$ cat src/rtl/hazard_ctrl_pkg.sv
// rtl/hazard_ctrl_pkg.sv - shared encodings for the pipeline hazard controller
package hazard_ctrl_pkg;

  typedef enum logic [1:0] {
    ST_RUN      = 2'b00,
    ST_MEM_WAIT = 2'b01,
    ST_REDIR    = 2'b10
  } state_e;

  localparam logic [1:0] FWD_RF  = 2'b00;
  localparam logic [1:0] FWD_WB  = 2'b01;
  localparam logic [1:0] FWD_MEM = 2'b10;

  // MEM result is younger than WB, so it wins; x0 is hardwired zero and never forwarded.
  function automatic logic [1:0] fwd_sel(input logic [4:0] rs,
                                         input logic [4:0] mem_rd, input logic mem_we,
                                         input logic [4:0] wb_rd,  input logic wb_we);
    if (mem_we && mem_rd != 5'd0 && mem_rd == rs) return FWD_MEM;
    if (wb_we && wb_rd != 5'd0 && wb_rd == rs)    return FWD_WB;
    return FWD_RF;
  endfunction

endpackage

$ cat src/rtl/hazard_ctrl_if.sv
// rtl/hazard_ctrl_if.sv - stage fields in, pipeline controls and counters out
interface hazard_ctrl_if #(parameter int CNT_W = 32);
  logic [4:0]       id_rs1, id_rs2;
  logic             id_use_rs1, id_use_rs2;
  logic [4:0]       ex_rs1, ex_rs2, ex_rd;
  logic             ex_memread, ex_regwrite;
  logic [4:0]       mem_rd;
  logic             mem_regwrite;
  logic [4:0]       wb_rd;
  logic             wb_regwrite;
  logic             ex_redirect;
  logic             dmem_req, dmem_ready;
  logic             pc_we, ifid_we, idex_we, exmem_we;
  logic             ifid_flush, idex_flush, memwb_flush;
  logic [1:0]       fwd_a, fwd_b;
  logic [CNT_W-1:0] stall_cycles, redirects;

  modport master (
    output id_rs1, id_rs2, id_use_rs1, id_use_rs2, ex_rs1, ex_rs2, ex_rd,
           ex_memread, ex_regwrite, mem_rd, mem_regwrite, wb_rd, wb_regwrite,
           ex_redirect, dmem_req, dmem_ready,
    input  pc_we, ifid_we, idex_we, exmem_we, ifid_flush, idex_flush, memwb_flush,
           fwd_a, fwd_b, stall_cycles, redirects
  );

  modport slave (
    input  id_rs1, id_rs2, id_use_rs1, id_use_rs2, ex_rs1, ex_rs2, ex_rd,
           ex_memread, ex_regwrite, mem_rd, mem_regwrite, wb_rd, wb_regwrite,
           ex_redirect, dmem_req, dmem_ready,
    output pc_we, ifid_we, idex_we, exmem_we, ifid_flush, idex_flush, memwb_flush,
           fwd_a, fwd_b, stall_cycles, redirects
  );
endinterface

$ cat src/rtl/hazard_ctrl_fwd_unit.sv
// rtl/hazard_ctrl_fwd_unit.sv - combinational EX operand forwarding compare
module hazard_ctrl_fwd_unit
  import hazard_ctrl_pkg::*;
(
  input  logic [4:0] ex_rs1,
  input  logic [4:0] ex_rs2,
  input  logic [4:0] mem_rd,
  input  logic       mem_regwrite,
  input  logic [4:0] wb_rd,
  input  logic       wb_regwrite,
  output logic [1:0] fwd_a,
  output logic [1:0] fwd_b
);

  assign fwd_a = fwd_sel(ex_rs1, mem_rd, mem_regwrite, wb_rd, wb_regwrite);
  assign fwd_b = fwd_sel(ex_rs2, mem_rd, mem_regwrite, wb_rd, wb_regwrite);

endmodule

$ cat src/rtl/hazard_ctrl.sv
// rtl/hazard_ctrl.sv - stall/flush/forward sequencing for the 5-stage pipeline
module hazard_ctrl
  import hazard_ctrl_pkg::*;
#(
  parameter int CNT_W = 32
) (
  input logic          clk,
  input logic          rst,
  hazard_ctrl_if.slave hz
);

  state_e           state_q, state_d;
  logic             redir_pend_q, redir_pend_d;
  logic [CNT_W-1:0] stall_q, stall_d;
  logic [CNT_W-1:0] redir_cnt_q, redir_cnt_d;
  logic [1:0]       fwd_a_raw, fwd_b_raw;
  logic             load_use, frozen, redir_take;

  hazard_ctrl_fwd_unit u_fwd (
    .ex_rs1      (hz.ex_rs1),
    .ex_rs2      (hz.ex_rs2),
    .mem_rd      (hz.mem_rd),
    .mem_regwrite(hz.mem_regwrite),
    .wb_rd       (hz.wb_rd),
    .wb_regwrite (hz.wb_regwrite),
    .fwd_a       (fwd_a_raw),
    .fwd_b       (fwd_b_raw)
  );

  assign load_use = hz.ex_memread && hz.ex_rd != 5'd0 &&
                    ((hz.id_use_rs1 && hz.id_rs1 == hz.ex_rd) ||
                     (hz.id_use_rs2 && hz.id_rs2 == hz.ex_rd));

  // In MEM_WAIT the freeze is held purely by dmem_ready; elsewhere by a fresh miss.
  assign frozen = (state_q == ST_MEM_WAIT) ? !hz.dmem_ready
                                           : (hz.dmem_req && !hz.dmem_ready);
  assign redir_take = !rst && !frozen && hz.ex_redirect;

  always_comb begin
    hz.pc_we       = 1'b1;
    hz.ifid_we     = 1'b1;
    hz.idex_we     = 1'b1;
    hz.exmem_we    = 1'b1;
    hz.ifid_flush  = 1'b0;
    hz.idex_flush  = 1'b0;
    hz.memwb_flush = 1'b0;
    hz.fwd_a       = rst ? FWD_RF : fwd_a_raw;
    hz.fwd_b       = rst ? FWD_RF : fwd_b_raw;
    state_d        = ST_RUN;
    redir_pend_d   = 1'b0;

    if (rst) begin
      {hz.pc_we, hz.ifid_we, hz.idex_we, hz.exmem_we} = 4'b0000;
      {hz.ifid_flush, hz.idex_flush, hz.memwb_flush}  = 3'b111;
    end else if (frozen) begin
      {hz.pc_we, hz.ifid_we, hz.idex_we, hz.exmem_we} = 4'b0000;
      hz.memwb_flush = 1'b1;
      state_d        = ST_MEM_WAIT;
      redir_pend_d   = redir_pend_q || (state_q == ST_REDIR);
    end else begin
      if (hz.ex_redirect) begin
        hz.ifid_flush = 1'b1;
        hz.idex_flush = 1'b1;
        state_d       = ST_REDIR;
      end else if (load_use) begin
        hz.pc_we      = 1'b0;
        hz.ifid_we    = 1'b0;
        hz.idex_flush = 1'b1;
      end
      // The fetch issued alongside the redirect is still in flight; drop it.
      if (state_q == ST_REDIR || (state_q == ST_MEM_WAIT && redir_pend_q))
        hz.ifid_flush = 1'b1;
    end

    stall_d     = stall_q;
    redir_cnt_d = redir_cnt_q;
    if (!rst && !hz.pc_we && !(&stall_q)) stall_d = stall_q + 1'b1;
    if (redir_take && !(&redir_cnt_q))    redir_cnt_d = redir_cnt_q + 1'b1;
  end

  always_ff @(posedge clk) begin
    if (rst) begin
      state_q      <= ST_RUN;
      redir_pend_q <= 1'b0;
      stall_q      <= '0;
      redir_cnt_q  <= '0;
    end else begin
      state_q      <= state_d;
      redir_pend_q <= redir_pend_d;
      stall_q      <= stall_d;
      redir_cnt_q  <= redir_cnt_d;
    end
  end

  assign hz.stall_cycles = stall_q;
  assign hz.redirects    = redir_cnt_q;

endmodule

$ cat src/flat_wrapper.sv
// flat-port wrapper written by rule: the top's interface ports become plain ports
module hazard_ctrl_flat import hazard_ctrl_pkg::*;
#(
  parameter int CNT_W = 32
)
  (clk, rst, hz_id_rs1, hz_id_rs2, hz_id_use_rs1, hz_id_use_rs2, hz_ex_rs1, hz_ex_rs2, hz_ex_rd, hz_ex_memread, hz_ex_regwrite, hz_mem_rd, hz_mem_regwrite, hz_wb_rd, hz_wb_regwrite, hz_ex_redirect, hz_dmem_req, hz_dmem_ready, hz_pc_we, hz_ifid_we, hz_idex_we, hz_exmem_we, hz_ifid_flush, hz_idex_flush, hz_memwb_flush, hz_fwd_a, hz_fwd_b, hz_stall_cycles, hz_redirects);
  hazard_ctrl_if #(.CNT_W(CNT_W)) hz_i ();
  input logic clk;
  input logic rst;
  input wire logic [$bits(hz_i.id_rs1)-1:0] hz_id_rs1;
  input wire logic [$bits(hz_i.id_rs2)-1:0] hz_id_rs2;
  input wire logic [$bits(hz_i.id_use_rs1)-1:0] hz_id_use_rs1;
  input wire logic [$bits(hz_i.id_use_rs2)-1:0] hz_id_use_rs2;
  input wire logic [$bits(hz_i.ex_rs1)-1:0] hz_ex_rs1;
  input wire logic [$bits(hz_i.ex_rs2)-1:0] hz_ex_rs2;
  input wire logic [$bits(hz_i.ex_rd)-1:0] hz_ex_rd;
  input wire logic [$bits(hz_i.ex_memread)-1:0] hz_ex_memread;
  input wire logic [$bits(hz_i.ex_regwrite)-1:0] hz_ex_regwrite;
  input wire logic [$bits(hz_i.mem_rd)-1:0] hz_mem_rd;
  input wire logic [$bits(hz_i.mem_regwrite)-1:0] hz_mem_regwrite;
  input wire logic [$bits(hz_i.wb_rd)-1:0] hz_wb_rd;
  input wire logic [$bits(hz_i.wb_regwrite)-1:0] hz_wb_regwrite;
  input wire logic [$bits(hz_i.ex_redirect)-1:0] hz_ex_redirect;
  input wire logic [$bits(hz_i.dmem_req)-1:0] hz_dmem_req;
  input wire logic [$bits(hz_i.dmem_ready)-1:0] hz_dmem_ready;
  output wire logic [$bits(hz_i.pc_we)-1:0] hz_pc_we;
  output wire logic [$bits(hz_i.ifid_we)-1:0] hz_ifid_we;
  output wire logic [$bits(hz_i.idex_we)-1:0] hz_idex_we;
  output wire logic [$bits(hz_i.exmem_we)-1:0] hz_exmem_we;
  output wire logic [$bits(hz_i.ifid_flush)-1:0] hz_ifid_flush;
  output wire logic [$bits(hz_i.idex_flush)-1:0] hz_idex_flush;
  output wire logic [$bits(hz_i.memwb_flush)-1:0] hz_memwb_flush;
  output wire logic [$bits(hz_i.fwd_a)-1:0] hz_fwd_a;
  output wire logic [$bits(hz_i.fwd_b)-1:0] hz_fwd_b;
  output wire logic [$bits(hz_i.stall_cycles)-1:0] hz_stall_cycles;
  output wire logic [$bits(hz_i.redirects)-1:0] hz_redirects;
  assign hz_i.id_rs1 = hz_id_rs1;
  assign hz_i.id_rs2 = hz_id_rs2;
  assign hz_i.id_use_rs1 = hz_id_use_rs1;
  assign hz_i.id_use_rs2 = hz_id_use_rs2;
  assign hz_i.ex_rs1 = hz_ex_rs1;
  assign hz_i.ex_rs2 = hz_ex_rs2;
  assign hz_i.ex_rd = hz_ex_rd;
  assign hz_i.ex_memread = hz_ex_memread;
  assign hz_i.ex_regwrite = hz_ex_regwrite;
  assign hz_i.mem_rd = hz_mem_rd;
  assign hz_i.mem_regwrite = hz_mem_regwrite;
  assign hz_i.wb_rd = hz_wb_rd;
  assign hz_i.wb_regwrite = hz_wb_regwrite;
  assign hz_i.ex_redirect = hz_ex_redirect;
  assign hz_i.dmem_req = hz_dmem_req;
  assign hz_i.dmem_ready = hz_dmem_ready;
  assign hz_pc_we = hz_i.pc_we;
  assign hz_ifid_we = hz_i.ifid_we;
  assign hz_idex_we = hz_i.idex_we;
  assign hz_exmem_we = hz_i.exmem_we;
  assign hz_ifid_flush = hz_i.ifid_flush;
  assign hz_idex_flush = hz_i.idex_flush;
  assign hz_memwb_flush = hz_i.memwb_flush;
  assign hz_fwd_a = hz_i.fwd_a;
  assign hz_fwd_b = hz_i.fwd_b;
  assign hz_stall_cycles = hz_i.stall_cycles;
  assign hz_redirects = hz_i.redirects;
  hazard_ctrl #(.CNT_W(CNT_W)) u_core (.clk(clk), .rst(rst), .hz(hz_i));
endmodule
$ cat config.mk
export PLATFORM = ihp-sg13g2
export DESIGN_NAME = hazard_ctrl_flat
export DESIGN_NICKNAME = d
export VERILOG_FILES = /design/src/rtl/hazard_ctrl_pkg.sv /design/src/rtl/hazard_ctrl_if.sv /design/src/rtl/hazard_ctrl_fwd_unit.sv /design/src/rtl/hazard_ctrl.sv /design/src/flat_wrapper.sv
export SDC_FILE = /design/constraint.sdc
export NUM_CORES = 1
export LEC_CHECK = 0
export ABC_AREA = 1
export BUFFER_PORTS_ARGS = -buffer_cell sg13g2_buf_2
export CAP_MARGIN = 40
export CORE_ASPECT_RATIO = 0.5
export CORE_UTILIZATION = 55
export CTS_CLUSTER_DIAMETER = 200
export CTS_CLUSTER_SIZE = 7
export DETAILED_ROUTE_END_ITERATION = 12
export PLACE_DENSITY = 0.83
export SLEW_MARGIN = 20
export SYNTH_ARGS = -nofsm -noshare
export SYNTH_HDL_FRONTEND = slang
export SYNTH_SLANG_ARGS = --single-unit
$ cat constraint.sdc
create_clock -name clk -period 2.43 [get_ports clk]
set_clock_uncertainty 0.15 [all_clocks]
set_input_delay 0.243 -clock clk [delete_from_list [all_inputs] [get_ports clk]]
set_output_delay 0.243 -clock clk [all_outputs]
set_load 0.02 [all_outputs]
Word-level counts from Yosys, hierarchy flattened
Index checks and enable logic that the tools add are counted.

Memory bits (read-only): 0. Flip-flop bits (word level): 67. RAM bits: 0. Latch bits: 0. Memories: 0. Output and inout port bits: 75. Bits of input ports: 46. Logic and storage cells: 84.

Order comparisons: 0. Bitwise operators: 1. Divide/modulo/power cells: 0. Reductions and logical operators: 33. Muxes and demuxes: 35. Add/sub/neg operators: 2. Eq/ne operators: 8. Multipliers: 0. Shift-type cells: 0.

Operators with widths (count): $add A32 B1 Y32 const B (2); $reduce_and A32 Y1 (2); $eq A5 B5 Y1 (6); $mux W1 (24); $mux W2 (11); $logic_and A1 B1 Y1 (17); $reduce_bool A5 Y1 (3); $logic_not A1 Y1 (6); $reduce_or A2 Y1 (2); $logic_or A1 B1 Y1 (3); $eq A2 B1 Y1 const B (1); $eq A2 B2 Y1 const B (1); $not A1 Y1 (1).

Longest topological paths before layout
Gate-level depths: netlist of the first run.

Depth in word-level cells: 11. Gate-level depth with buffers: 14. Gate-level depth less buffers: 14.

Cells and area by module
Synthesis of the first run repeated with hierarchy kept, for this count alone.

Cells, all modules: 576. Area, all modules: 7769.2 um^2.

Modules (own cells, without submodules): hazard_ctrl (sequential area each 3282.2 um^2, area each 7233.9 um^2, cells an instance 527, instances 1); hazard_ctrl_fwd_unit (sequential area each 0.0 um^2, area each 535.2 um^2, cells an instance 49, instances 1).

Least setup slack after synthesis of the first run
No wires, ideal clock.

Kind: reg-to-reg. From: register u_core.redir_cnt_q[1] (netlist: u_core.hz.redirects[1]). To: register u_core.redir_cnt_q[0] (netlist: u_core.hz.redirects[0]). Cell stages (with the launch flop): 15. Slack: 0.462 ns. Buffers on the path: 3. Data arrival time: 1.693 ns. Data required time: 2.155 ns. Library setup time: 0.125 ns. Period minus slack after synthesis: 1.968 ns. Cell sequence: dfrbpq_1 nand3_1 buf_4 nor3_2 nand4_1 nor3_2 nand4_1 nor3_2 nand3_1 buf_4 nand2_2 inv_4 buf_4 nor2_1 nor3_2.

Cells in the longest elaborated chain, start to end: 3.

RTL lines: start: declaration (RTL line hazard_ctrl.sv:15) `logic [CNT_W-1:0] redir_cnt_q, redir_cnt_d;`; start signal: assignment (RTL line hazard_ctrl.sv:91) `redir_cnt_q <= redir_cnt_d;`; $reduce_and A32 Y1 (RTL line hazard_ctrl.sv:78) `if (redir_take && !(&redir_cnt_q)) redir_cnt_d = redir_cnt_q + 1'b1;`; $logic_not A1 Y1 (RTL line hazard_ctrl.sv:78); $logic_and A1 B1 Y1 (RTL line hazard_ctrl.sv:78).

No other way between the ends. A chain may end at the register's enable or synchronous reset.

Final worst setup path of the first run
From: register u_core.stall_q[3] (netlist: u_core.hz.stall_cycles[3]). To: register u_core.stall_q[20] (netlist: u_core.hz.stall_cycles[20]).

Cells in the longest elaborated chain, start to end: 3. Elaborated cells between the ends (all ways): 4. Classes of those cells: add/sub (1); reduce/logical (3).

RTL lines: start: declaration (RTL line hazard_ctrl.sv:14) `logic [CNT_W-1:0] stall_q, stall_d;`; start signal: assignment (RTL line hazard_ctrl.sv:90) `stall_q <= stall_d;`; parallel branches: the longest is 3 deep, another holds $add A32 B1 Y32.

Parallel ways; which one is timed is not known.

==> impl_metrics.tcl, run 1 <==
set metrics [dict create \
    cts_tree "built" \
    clock-root-buffer "buf_8" \
    io_pins 121 \
    synthSimpleGateAreaFrac_pct 30.0 \
    period_needed_ns 2.17 \
    cts_post_setup_buffers_inserted 0 \
    drcViolationCount 0 \
    cellPowerDensity_mw_per_mm2 307 \
    synth_mux_area_share_pct 0 \
    drv_cap 0 \
    place.gp.congestion 0.601 \
    fmax_mhz 460 \
    overflow 0 \
    synth.avg_cell_area_um2 13.5 \
    numPortBuffers 119 \
    register_area_mm2 0.00328 \
    clock_latency_ns 0.29 \
    status "finished with violations" \
    vias 4062 \
    setup_viol 0 \
    firstDrtPassIters 4 \
    antenna_cells 0 \
    fin_nets 823 \
    area_growth_pct 30.4 \
    holdPathStages 3 \
    required_ns 2.45 \
    synth_top_area_share_pct 42.9 \
    violations "max-fanout violations" \
    hold_buffers 1 \
    fp.dieW_um 202 \
    yosys_warnings 1 \
    grt_pass1_wl_um 25100 \
    crit_chain "nand2_1, nor3_2, buf_1, nand2_1, nor3_1, nand2_1, nor2_2, nand4_1, nor3_2, nand2_1, nor2_1, a21oi_1, nor2_1" \
    synth.area.top_cells "dfrbpq_1 43%, nand2_1 11%, a21oi_1 7.1%" \
    post-route-worst-setup-slack_ns 0.256 \
    routedWlPerCell_um 20.2 \
    synth_ff_type "dfrbpq_1" \
    grt_usage_pct 8.97 \
    clock_sinks 67 \
    final_max_slew_viol_count 0 \
    drtIter0Drc 229 \
    cts-resized-gates 0 \
    finalHoldViolations 0 \
    critPathLaunchType "flip-flop" \
    first_global_vias 4091 \
    p_leak_nw 262 \
    ant_nets 0 \
    h-tree-depth 4 \
    syn_area_mm2 0.00765 \
    crit_arrival_ns 2.19 \
    fillers 608 \
    cp_slowest_cell "dfrbpq_1" \
    cp-end-kind "flip-flop" \
    cpMostUsedCell "nand2_1" \
    cts_buffers 17 \
    synth_xor_area_share_pct 7.40 \
    synth_compound_area_share_pct 10.4 \
    synth.distinct_cells 30 \
    crit_fanout 5 \
    routed_wl_um 15900 \
    dieArea_mm2 0.0239 \
    core_mm2 0.0132 \
    cts.path.max_buffers 2 \
    multi_input_area_mm2 0.00366 \
    initial_core_util_pct 57.9 \
    drv_fanout 1 \
    synth_seq_cells 67 \
    max_slew_margin_pct 89.4 \
    tightestPinTransition_ns 0.266 \
    hp-class "input port to flip-flop" \
    yosys.area.top_type "dfrbpq_1" \
    grt_max_degree 17 \
    vdd_drop_max_mv 12.1 \
    row_count 21 \
    critPathMaxStageDelay_ns 0.23 \
    dp_hpwl_um 12700 \
    dieHeight_um 118 \
    clk_pin_slew_ns 0.03 \
    yosysMostFrequentCell "nand2_1" \
    vias_per_cell 5.15 \
    min_period_over_period_pct 89.4 \
    grt_setup_unrepaired "no" \
    taps 0 \
    preCtsSetupSlack_ns 0.251 \
    antenna_found_initial 0 \
    fin_tns_setup_ns 0 \
    synth_comb_area_leader "simple AND/OR/NAND/NOR gates" \
    drive_gt1_share_pct 19.2 \
    r2r_cells 13 \
    synth_cells 565 \
    ys_seq_area_share_pct 42.9 \
    synth_common_cells "112 x nand2_1, 72 x inv_1, 67 x dfrbpq_1" \
    path_class "flip-flop to flip-flop" \
]
-- worst paths after layout --
path / end / slack (ns) / startpoint
setup / recovery: u_core.hz.stall_cycles[20] / 0.26 / u_core.hz.stall_cycles[3]
hold / removal: u_core.redir_pend_q / 0.04 / hz_dmem_ready
setup reg to reg: u_core.hz.stall_cycles[20] / 0.26 / u_core.hz.stall_cycles[3]
hold reg to reg: u_core.hz.redirects[6] / 0.15 / u_core.hz.redirects[6]
-- power by group --
group          internal (mW)  switching, mW
logic                 0.0583         0.0994
registers               1.50        0.00325
clock network          0.999          0.406
-- metal layers --
metal / part of all wire, % / track usage [%] / wire (µm) / vias to the layer above
Metal1: - / - / - / 2229
Metal2: 54 / 23.4 / 8600 / 1727
Metal3: 42 / 13.8 / 6750 / 106
Metal4: 3.4 / 0 / 543 / 0
Metal5: 0 / 0 / 0 / -
-- registers in the layout, summed over array words and instances (netlist names) --
register	cells
u_core.hz.redirects	32
u_core.hz.stall_cycles	32
u_core.redir_pend_q	1
u_core.state_q	2
-- cells in the final DEF (no fill, tap or decap), types with 2 or more instances in the layout --
cell,instances
buf_2,119
nand2_1,112
inv_1,85
dfrbpq_1,67
tiehi,67
nor2_1,65
a21oi_1,60
buf_1,31
o21ai_1,23
nor2b_1,21
nand3_1,21
xnor2_1,20
xor2_1,19
nand4_1,17
buf_16,16
nor3_2,9
nor4_1,7
nor3_1,7
and2_1,4
a221oi_1,3
and3_1,2
nand2_2,2
inv_4,2
nand2b_1,2
-- cells by family after synthesis --
group,count (synthesis)
buf+inv,98
flops,67
xor+xnor,39
other cells,1
simple gates,274
compound gates,86
-- metrics by stage --
| step | utilization (%) | total power, mW | hold slack [ns] | area (µm²) | cells |
|---|---|---|---|---|---|
| after floorplan | - | 1.61 | 0.120 | 8130 | 631 |
| after global placement | 69.2 | 1.66 | 0.135 | 9150 | 757 |
| after detailed placement | 69.2 | 1.67 | 0.138 | 9150 | 757 |
| after CTS | 75.5 | 3.08 | 0.0277 | 9980 | 788 |
| after global routing | 75.5 | 3.16 | 0.0292 | 9980 | 788 |
| final | 75.5 | 3.07 | 0.0380 | 9980 | 788 |
-- worst max-delay path, delay by kind of cell (launching register included) --
kind / cells / cell delay, ns
AND/OR/NAND/NOR: 11 / 1.44
flip-flops: 1 / 0.23
buffers and inverters: 1 / 0.15
AO/OA/AOI/OAI: 1 / 0.08
-- final cells by class --
cell class              instances  share of cell area (%)
tie cells                      67                    4.87
repair buffers                151                    13.2
clock inverters                13                   0.709
flip-flops and latches         67                    32.9
clock buffers                  17                    7.51
multi-input cells             399                    36.7
inverters                      74                    4.14
Note: power is estimated with default switching activity, not from simulation.
==> run 2: changes to the inputs <==
--- a/config.mk
+++ b/config.mk
@@ -9,11 +9,11 @@
 export BUFFER_PORTS_ARGS = -buffer_cell sg13g2_buf_2
 export CAP_MARGIN = 40
 export CORE_ASPECT_RATIO = 0.5
-export CORE_UTILIZATION = 55
+export CORE_UTILIZATION = 50
 export CTS_CLUSTER_DIAMETER = 200
 export CTS_CLUSTER_SIZE = 7
 export DETAILED_ROUTE_END_ITERATION = 12
-export PLACE_DENSITY = 0.83
+export PLACE_DENSITY = 0.76
 export SLEW_MARGIN = 20
 export SYNTH_ARGS = -nofsm -noshare
 export SYNTH_HDL_FRONTEND = slang
==> impl_metrics.tcl, run 2 (same netlist as run 1, synthesis figures left out) <==
set metrics [dict create \
    io_pins 121 \
    reg2reg_from "u_core.hz.stall_cycles[1]" \
    grt_max_degree 17 \
    hold_buffers 0 \
    place.gp.congestion 0.566 \
    cts_buffers 17 \
    cts.path.max_buffers 2 \
    mostFrequentLayoutCells "119 x buf_2, 112 x nand2_1, 85 x inv_1" \
    setup_viol 0 \
    ant_nets 0 \
    initial_core_util_pct 52.7 \
    min_period_over_period_pct 90.3 \
    status "finished with violations" \
    drv_cap 0 \
    cts_tree "built" \
    final_common_cell "buf_2" \
    cp-end-kind "flip-flop" \
    routedWlPerCell_um 20.0 \
    preCtsSetupSlack_ns 0.264 \
    cts-resized-gates 0 \
    max_slew_margin_pct 88.3 \
    final_max_slew_viol_count 0 \
    drtIter0Drc 154 \
    dieHeight_um 122 \
    numPortBuffers 119 \
    path_class "flip-flop to flip-flop" \
    taps 0 \
    clk_pin_slew_ns 0.03 \
    area_growth_pct 30.7 \
    p_leak_nw 334 \
    finalHoldViolations 0 \
    fin_nets 827 \
    clock-root-buffer "buf_8" \
    h-tree-depth 4 \
    firstDrtPassIters 4 \
    period_needed_ns 2.19 \
    regToRegSetupSlack_ns 0.24 \
    drcViolationCount 0 \
    overflow 0 \
    holdPathStages 3 \
    grt_setup_unrepaired "no" \
    fp.dieW_um 210 \
    cts_post_setup_buffers_inserted 0 \
    antenna_cells 0 \
    tightestPinTransition_ns 0.294 \
    r2r_cells 11 \
    dieArea_mm2 0.0257 \
    grt_usage_pct 8.25 \
    cellPowerDensity_mw_per_mm2 306 \
    fin_tns_setup_ns 0 \
    route.metal3.wl_um 6760 \
    fmax_mhz 456 \
    vias 3997 \
    crit_fanout 8 \
    critPathMaxStageDelay_ns 0.23 \
    wl_metal4_um 226 \
    hold_start "hz_dmem_ready" \
    r2r_end "u_core.hz.stall_cycles[9]" \
    vias_per_cell 5.05 \
    cpMostUsedCell "nor3_2" \
    core_mm2 0.0145 \
    grt_pass1_wl_um 25200 \
    violations "max-fanout violations" \
    required_ns 2.44 \
    drv_fanout 1 \
    antenna_found_initial 0 \
    crit_chain "nand3_1, nor3_2, nand4_1, nor3_2, nand4_1, nor3_2, nand3_1, nand2_2, buf_1, nand2_1, a21oi_1" \
    vdd_drop_max_mv 8.26 \
    dp_hpwl_um 12700 \
    clock_latency_ns 0.29 \
    wl_metal2_um 8840 \
    holdPathEnd "u_core.redir_pend_q" \
    first_global_vias 4160 \
    post-route-worst-setup-slack_ns 0.236 \
    crit_arrival_ns 2.20 \
    drive_gt1_share_pct 19.1 \
    routed_wl_um 15800 \
    row_count 22 \
    cp_slowest_cell "dfrbpq_1" \
    critPathLaunchType "flip-flop" \
    hp-class "input port to flip-flop" \
    clock_sinks 67 \
]
==> run 2: changes by cell type in the layout (fill, tap and decap cells not counted) <==
cell           before  now
buf_1              31   36
dlygate4sd3_1       1    0
==> run 2: cell type report <==
type,instances,area [µm²]
repair buffers,155,1340
clock inverters,13,70.8
flip-flops and latches,67,3280
inverters,74,414
multi-input cells,399,3660
tie cells,67,486
fillers,746,4530
clock buffers,17,749
==> run 2: worst max path at each step <==
stage	from	end	cells after the start
final	u_core.hz.stall_cycles[1]	u_core.hz.stall_cycles[9]	11
after global routing	u_core.hz.redirects[0]	u_core.hz.redirects[19]	13
after CTS	u_core.hz.stall_cycles[3]	u_core.hz.stall_cycles[9]	11
after detailed placement	u_core.hz.stall_cycles[1]	u_core.hz.stall_cycles[15]	11
after global placement	u_core.hz.redirects[0]	u_core.hz.redirects[1]	12
after floorplan	u_core.hz.redirects[1]	u_core.hz.redirects[0]	14
==> run 2: through the flow <==
stage	utilization, %	area (µm²)	power [mW]	instances	hold WS [ns]
floorplan	-	8130	1.61	631	0.120
global placement	63.0	9160	1.67	759	0.135
detailed placement	63.0	9160	1.67	759	0.138
CTS	68.7	9980	3.09	789	0.0214
global route	68.8	10000	3.15	792	0.0267
finish	68.8	10000	3.07	792	0.0254
==> run 2: metal layers <==
metal / global-route usage [%] / part of all wire [%]
Metal5: 0 / 0
Metal2: 20.8 / 56
Metal3: 13.1 / 43
Metal4: 0 / 1.4
==> run 2: worst max-delay path, delay by kind of cell (launching register included) <==
family / cells / cell delay (ns)
buffers and inverters: 1 / 0.19
DFF: 1 / 0.23
and+or+nand+nor: 9 / 1.38
AOI/OAI and AO/OA: 1 / 0.11
==> run 2: power by group <==
group	switching, mW	internal (mW)
registers	0.00366	1.50
logic	0.0966	0.0580
clock network	0.408	0.999
total	0.508	2.56
==> run 3: changes to the inputs <==
--- a/config.mk
+++ b/config.mk
@@ -7,7 +7,7 @@
 export LEC_CHECK = 0
 export ABC_AREA = 1
 export BUFFER_PORTS_ARGS = -buffer_cell sg13g2_buf_2
-export CAP_MARGIN = 40
+export CAP_MARGIN = 10
 export CORE_ASPECT_RATIO = 0.5
 export CORE_UTILIZATION = 50
 export CTS_CLUSTER_DIAMETER = 200
==> constraint.sdc (replaced) <==
create_clock -name clk -period 2.26 [get_ports clk]
set_clock_uncertainty 0.15 [all_clocks]
set_input_delay 0.226 -clock clk [delete_from_list [all_inputs] [get_ports clk]]
set_output_delay 0.226 -clock clk [all_outputs]
set_load 0.02 [all_outputs]
==> impl_metrics.tcl, run 3 (same netlist as run 1, synthesis figures left out) <==
set metrics [dict create \
    reg2reg_from "u_core.hz.redirects[1]" \
    wl_metal4_um 601 \
    drtIter0Drc 189 \
    cts_buffers 17 \
    status "finished with violations" \
    grt_setup_unrepaired "yes" \
    cts_tree "built" \
    grt_pass1_wl_um 24800 \
    critPathLaunchType "flip-flop" \
    period_needed_ns 2.20 \
    hold_start "hz_dmem_ready" \
    initial_core_util_pct 52.7 \
    row_count 22 \
    drv_cap 0 \
    p_leak_nw 310 \
    finalHoldViolations 0 \
    grt_usage_pct 8.08 \
    fp.dieW_um 210 \
    fmax_mhz 454 \
    hp-class "input port to flip-flop" \
    dieArea_mm2 0.0257 \
    critPathTopFamily "buffers and inverters" \
    clock-root-buffer "buf_8" \
    firstDrtPassIters 4 \
    cp_slowest_cell "dfrbpq_2" \
    taps 0 \
    cp-end-kind "flip-flop" \
    routed_wl_um 16800 \
    area_growth_pct 38.4 \
    crit_arrival_ns 2.22 \
    wl_metal2_um 8960 \
    drive_gt1_share_pct 19.1 \
    mostFrequentLayoutCells "127 x buf_2, 110 x nand2_1, 104 x buf_1" \
    clock_latency_ns 0.29 \
    h-tree-depth 4 \
    route.metal3.wl_um 7200 \
    final_common_cell "buf_2" \
    vias 4456 \
    tightestPinTransition_ns 0.260 \
    crit_start "u_core.hz.redirects[1]" \
    clock_sinks 67 \
    setup_viol 0 \
    hold_buffers 0 \
    fin_tns_setup_ns 0 \
    cpMostUsedCell "buf_1" \
    vias_per_cell 5.13 \
    core_mm2 0.0145 \
    grt_max_degree 17 \
    overflow 0 \
    violations "max-fanout violations" \
    dp_hpwl_um 12400 \
    min_period_over_period_pct 97.4 \
    path_class "flip-flop to flip-flop" \
    place_area_mm2 0.00917 \
    fin_nets 903 \
    routedWlPerCell_um 19.3 \
    io_pins 121 \
    crit_chain "nand3_1, nor3_2, buf_1, buf_1, buf_1, buf_1, buf_1, buf_1, buf_1, buf_1, buf_1, buf_1, buf_1, buf_1, buf_1, buf_1, buf_1, buf_1, buf_1, inv_1, nor2b_1, a21oi_1, nor2_1" \
    crit_fanout 4 \
    clk_pin_slew_ns 0.03 \
    antenna_found_initial 0 \
    dieHeight_um 122 \
    finish.instance_area_mm2 0.0106 \
    register_area_mm2 0.00329 \
    numPortBuffers 119 \
    drv_fanout 1 \
    ant_nets 0 \
    final_max_slew_viol_count 0 \
    cellPowerDensity_mw_per_mm2 311 \
    antenna_cells 0 \
    total_power_mw 3.29 \
    drcViolationCount 0 \
    first_global_vias 4104 \
    multi_input_area_mm2 0.00368 \
    critPathMaxStageDelay_ns 0.20 \
    required_ns 2.28 \
    cp_num_buf_inv 18 \
    max_slew_margin_pct 89.6 \
    vdd_drop_max_mv 11.3 \
    cts.path.max_buffers 2 \
    place.gp.congestion 0.567 \
    fillers 685 \
]
run 3: cell count changes in the layout (fill, tap and decap cells not counted):
cell,delta
nand2_1,-2
dfrbpq_2,+3
nand2_2,+2
nor3_1,-2
nor3_2,+2
buf_2,+8
dfrbpq_1,-3
buf_1,+68
run 3: repair_timing:
action	CTS	global route
endpoints found under the setup margin	0	43
hold endpoints to repair	0	0
gates resized for setup	0	12
setup buffers	0	78
run 3: final cells by class:
cell class | instances | share of cell area [%]
clock buffers | 17 | 7.07
clock inverters | 13 | 0.668
inverters | 74 | 3.90
multi-input cells | 399 | 34.7
flip-flops and latches | 67 | 31.0
tie cells | 67 | 4.59
repair buffers | 231 | 18.0
run 3: per-stage QoR:
stage / setup WS (ns) / instances / hold WS (ns) / util (%)
2_1_floorplan: 0.292 / 631 / 0.120 / -
3_3_place_gp: 0.193 / 760 / 0.134 / 63.1
3_5_place_dp: 0.147 / 760 / 0.138 / 63.1
4_1_cts: 0.114 / 790 / 0.00861 / 68.7
5_1_grt: -0.216 / 868 / 0.0135 / 72.9
6_report: 0.0589 / 868 / 0.0180 / 72.9
run 3: final timing paths:
kind / end / slack [ns] / cells past startpoint
min: u_core.redir_pend_q / 0.02 / 3
max reg2reg: u_core.hz.redirects[8] / 0.06 / 23
min reg2reg: u_core.hz.redirects[2] / 0.14 / 2
max: u_core.hz.redirects[8] / 0.06 / 23
run 3: report_power, final:
group	switching [mW]	total, mW	internal (mW)
sequential	0.00331	1.62	1.61
combinational	0.107	0.172	0.0652
clock	0.431	1.51	1.07
total	0.541	3.29	2.75
run 3: metal layers:
layer,share of wire [%],GRT usage (%)
Metal2,53,20.0
Metal3,43,13.1
Metal4,3.6,0
Metal5,0,0
run 3: worst min-delay path, stage by stage:
cell and delay [ns]:
buf_2 0.05, or2_1 0.10, nor3_1 0.04
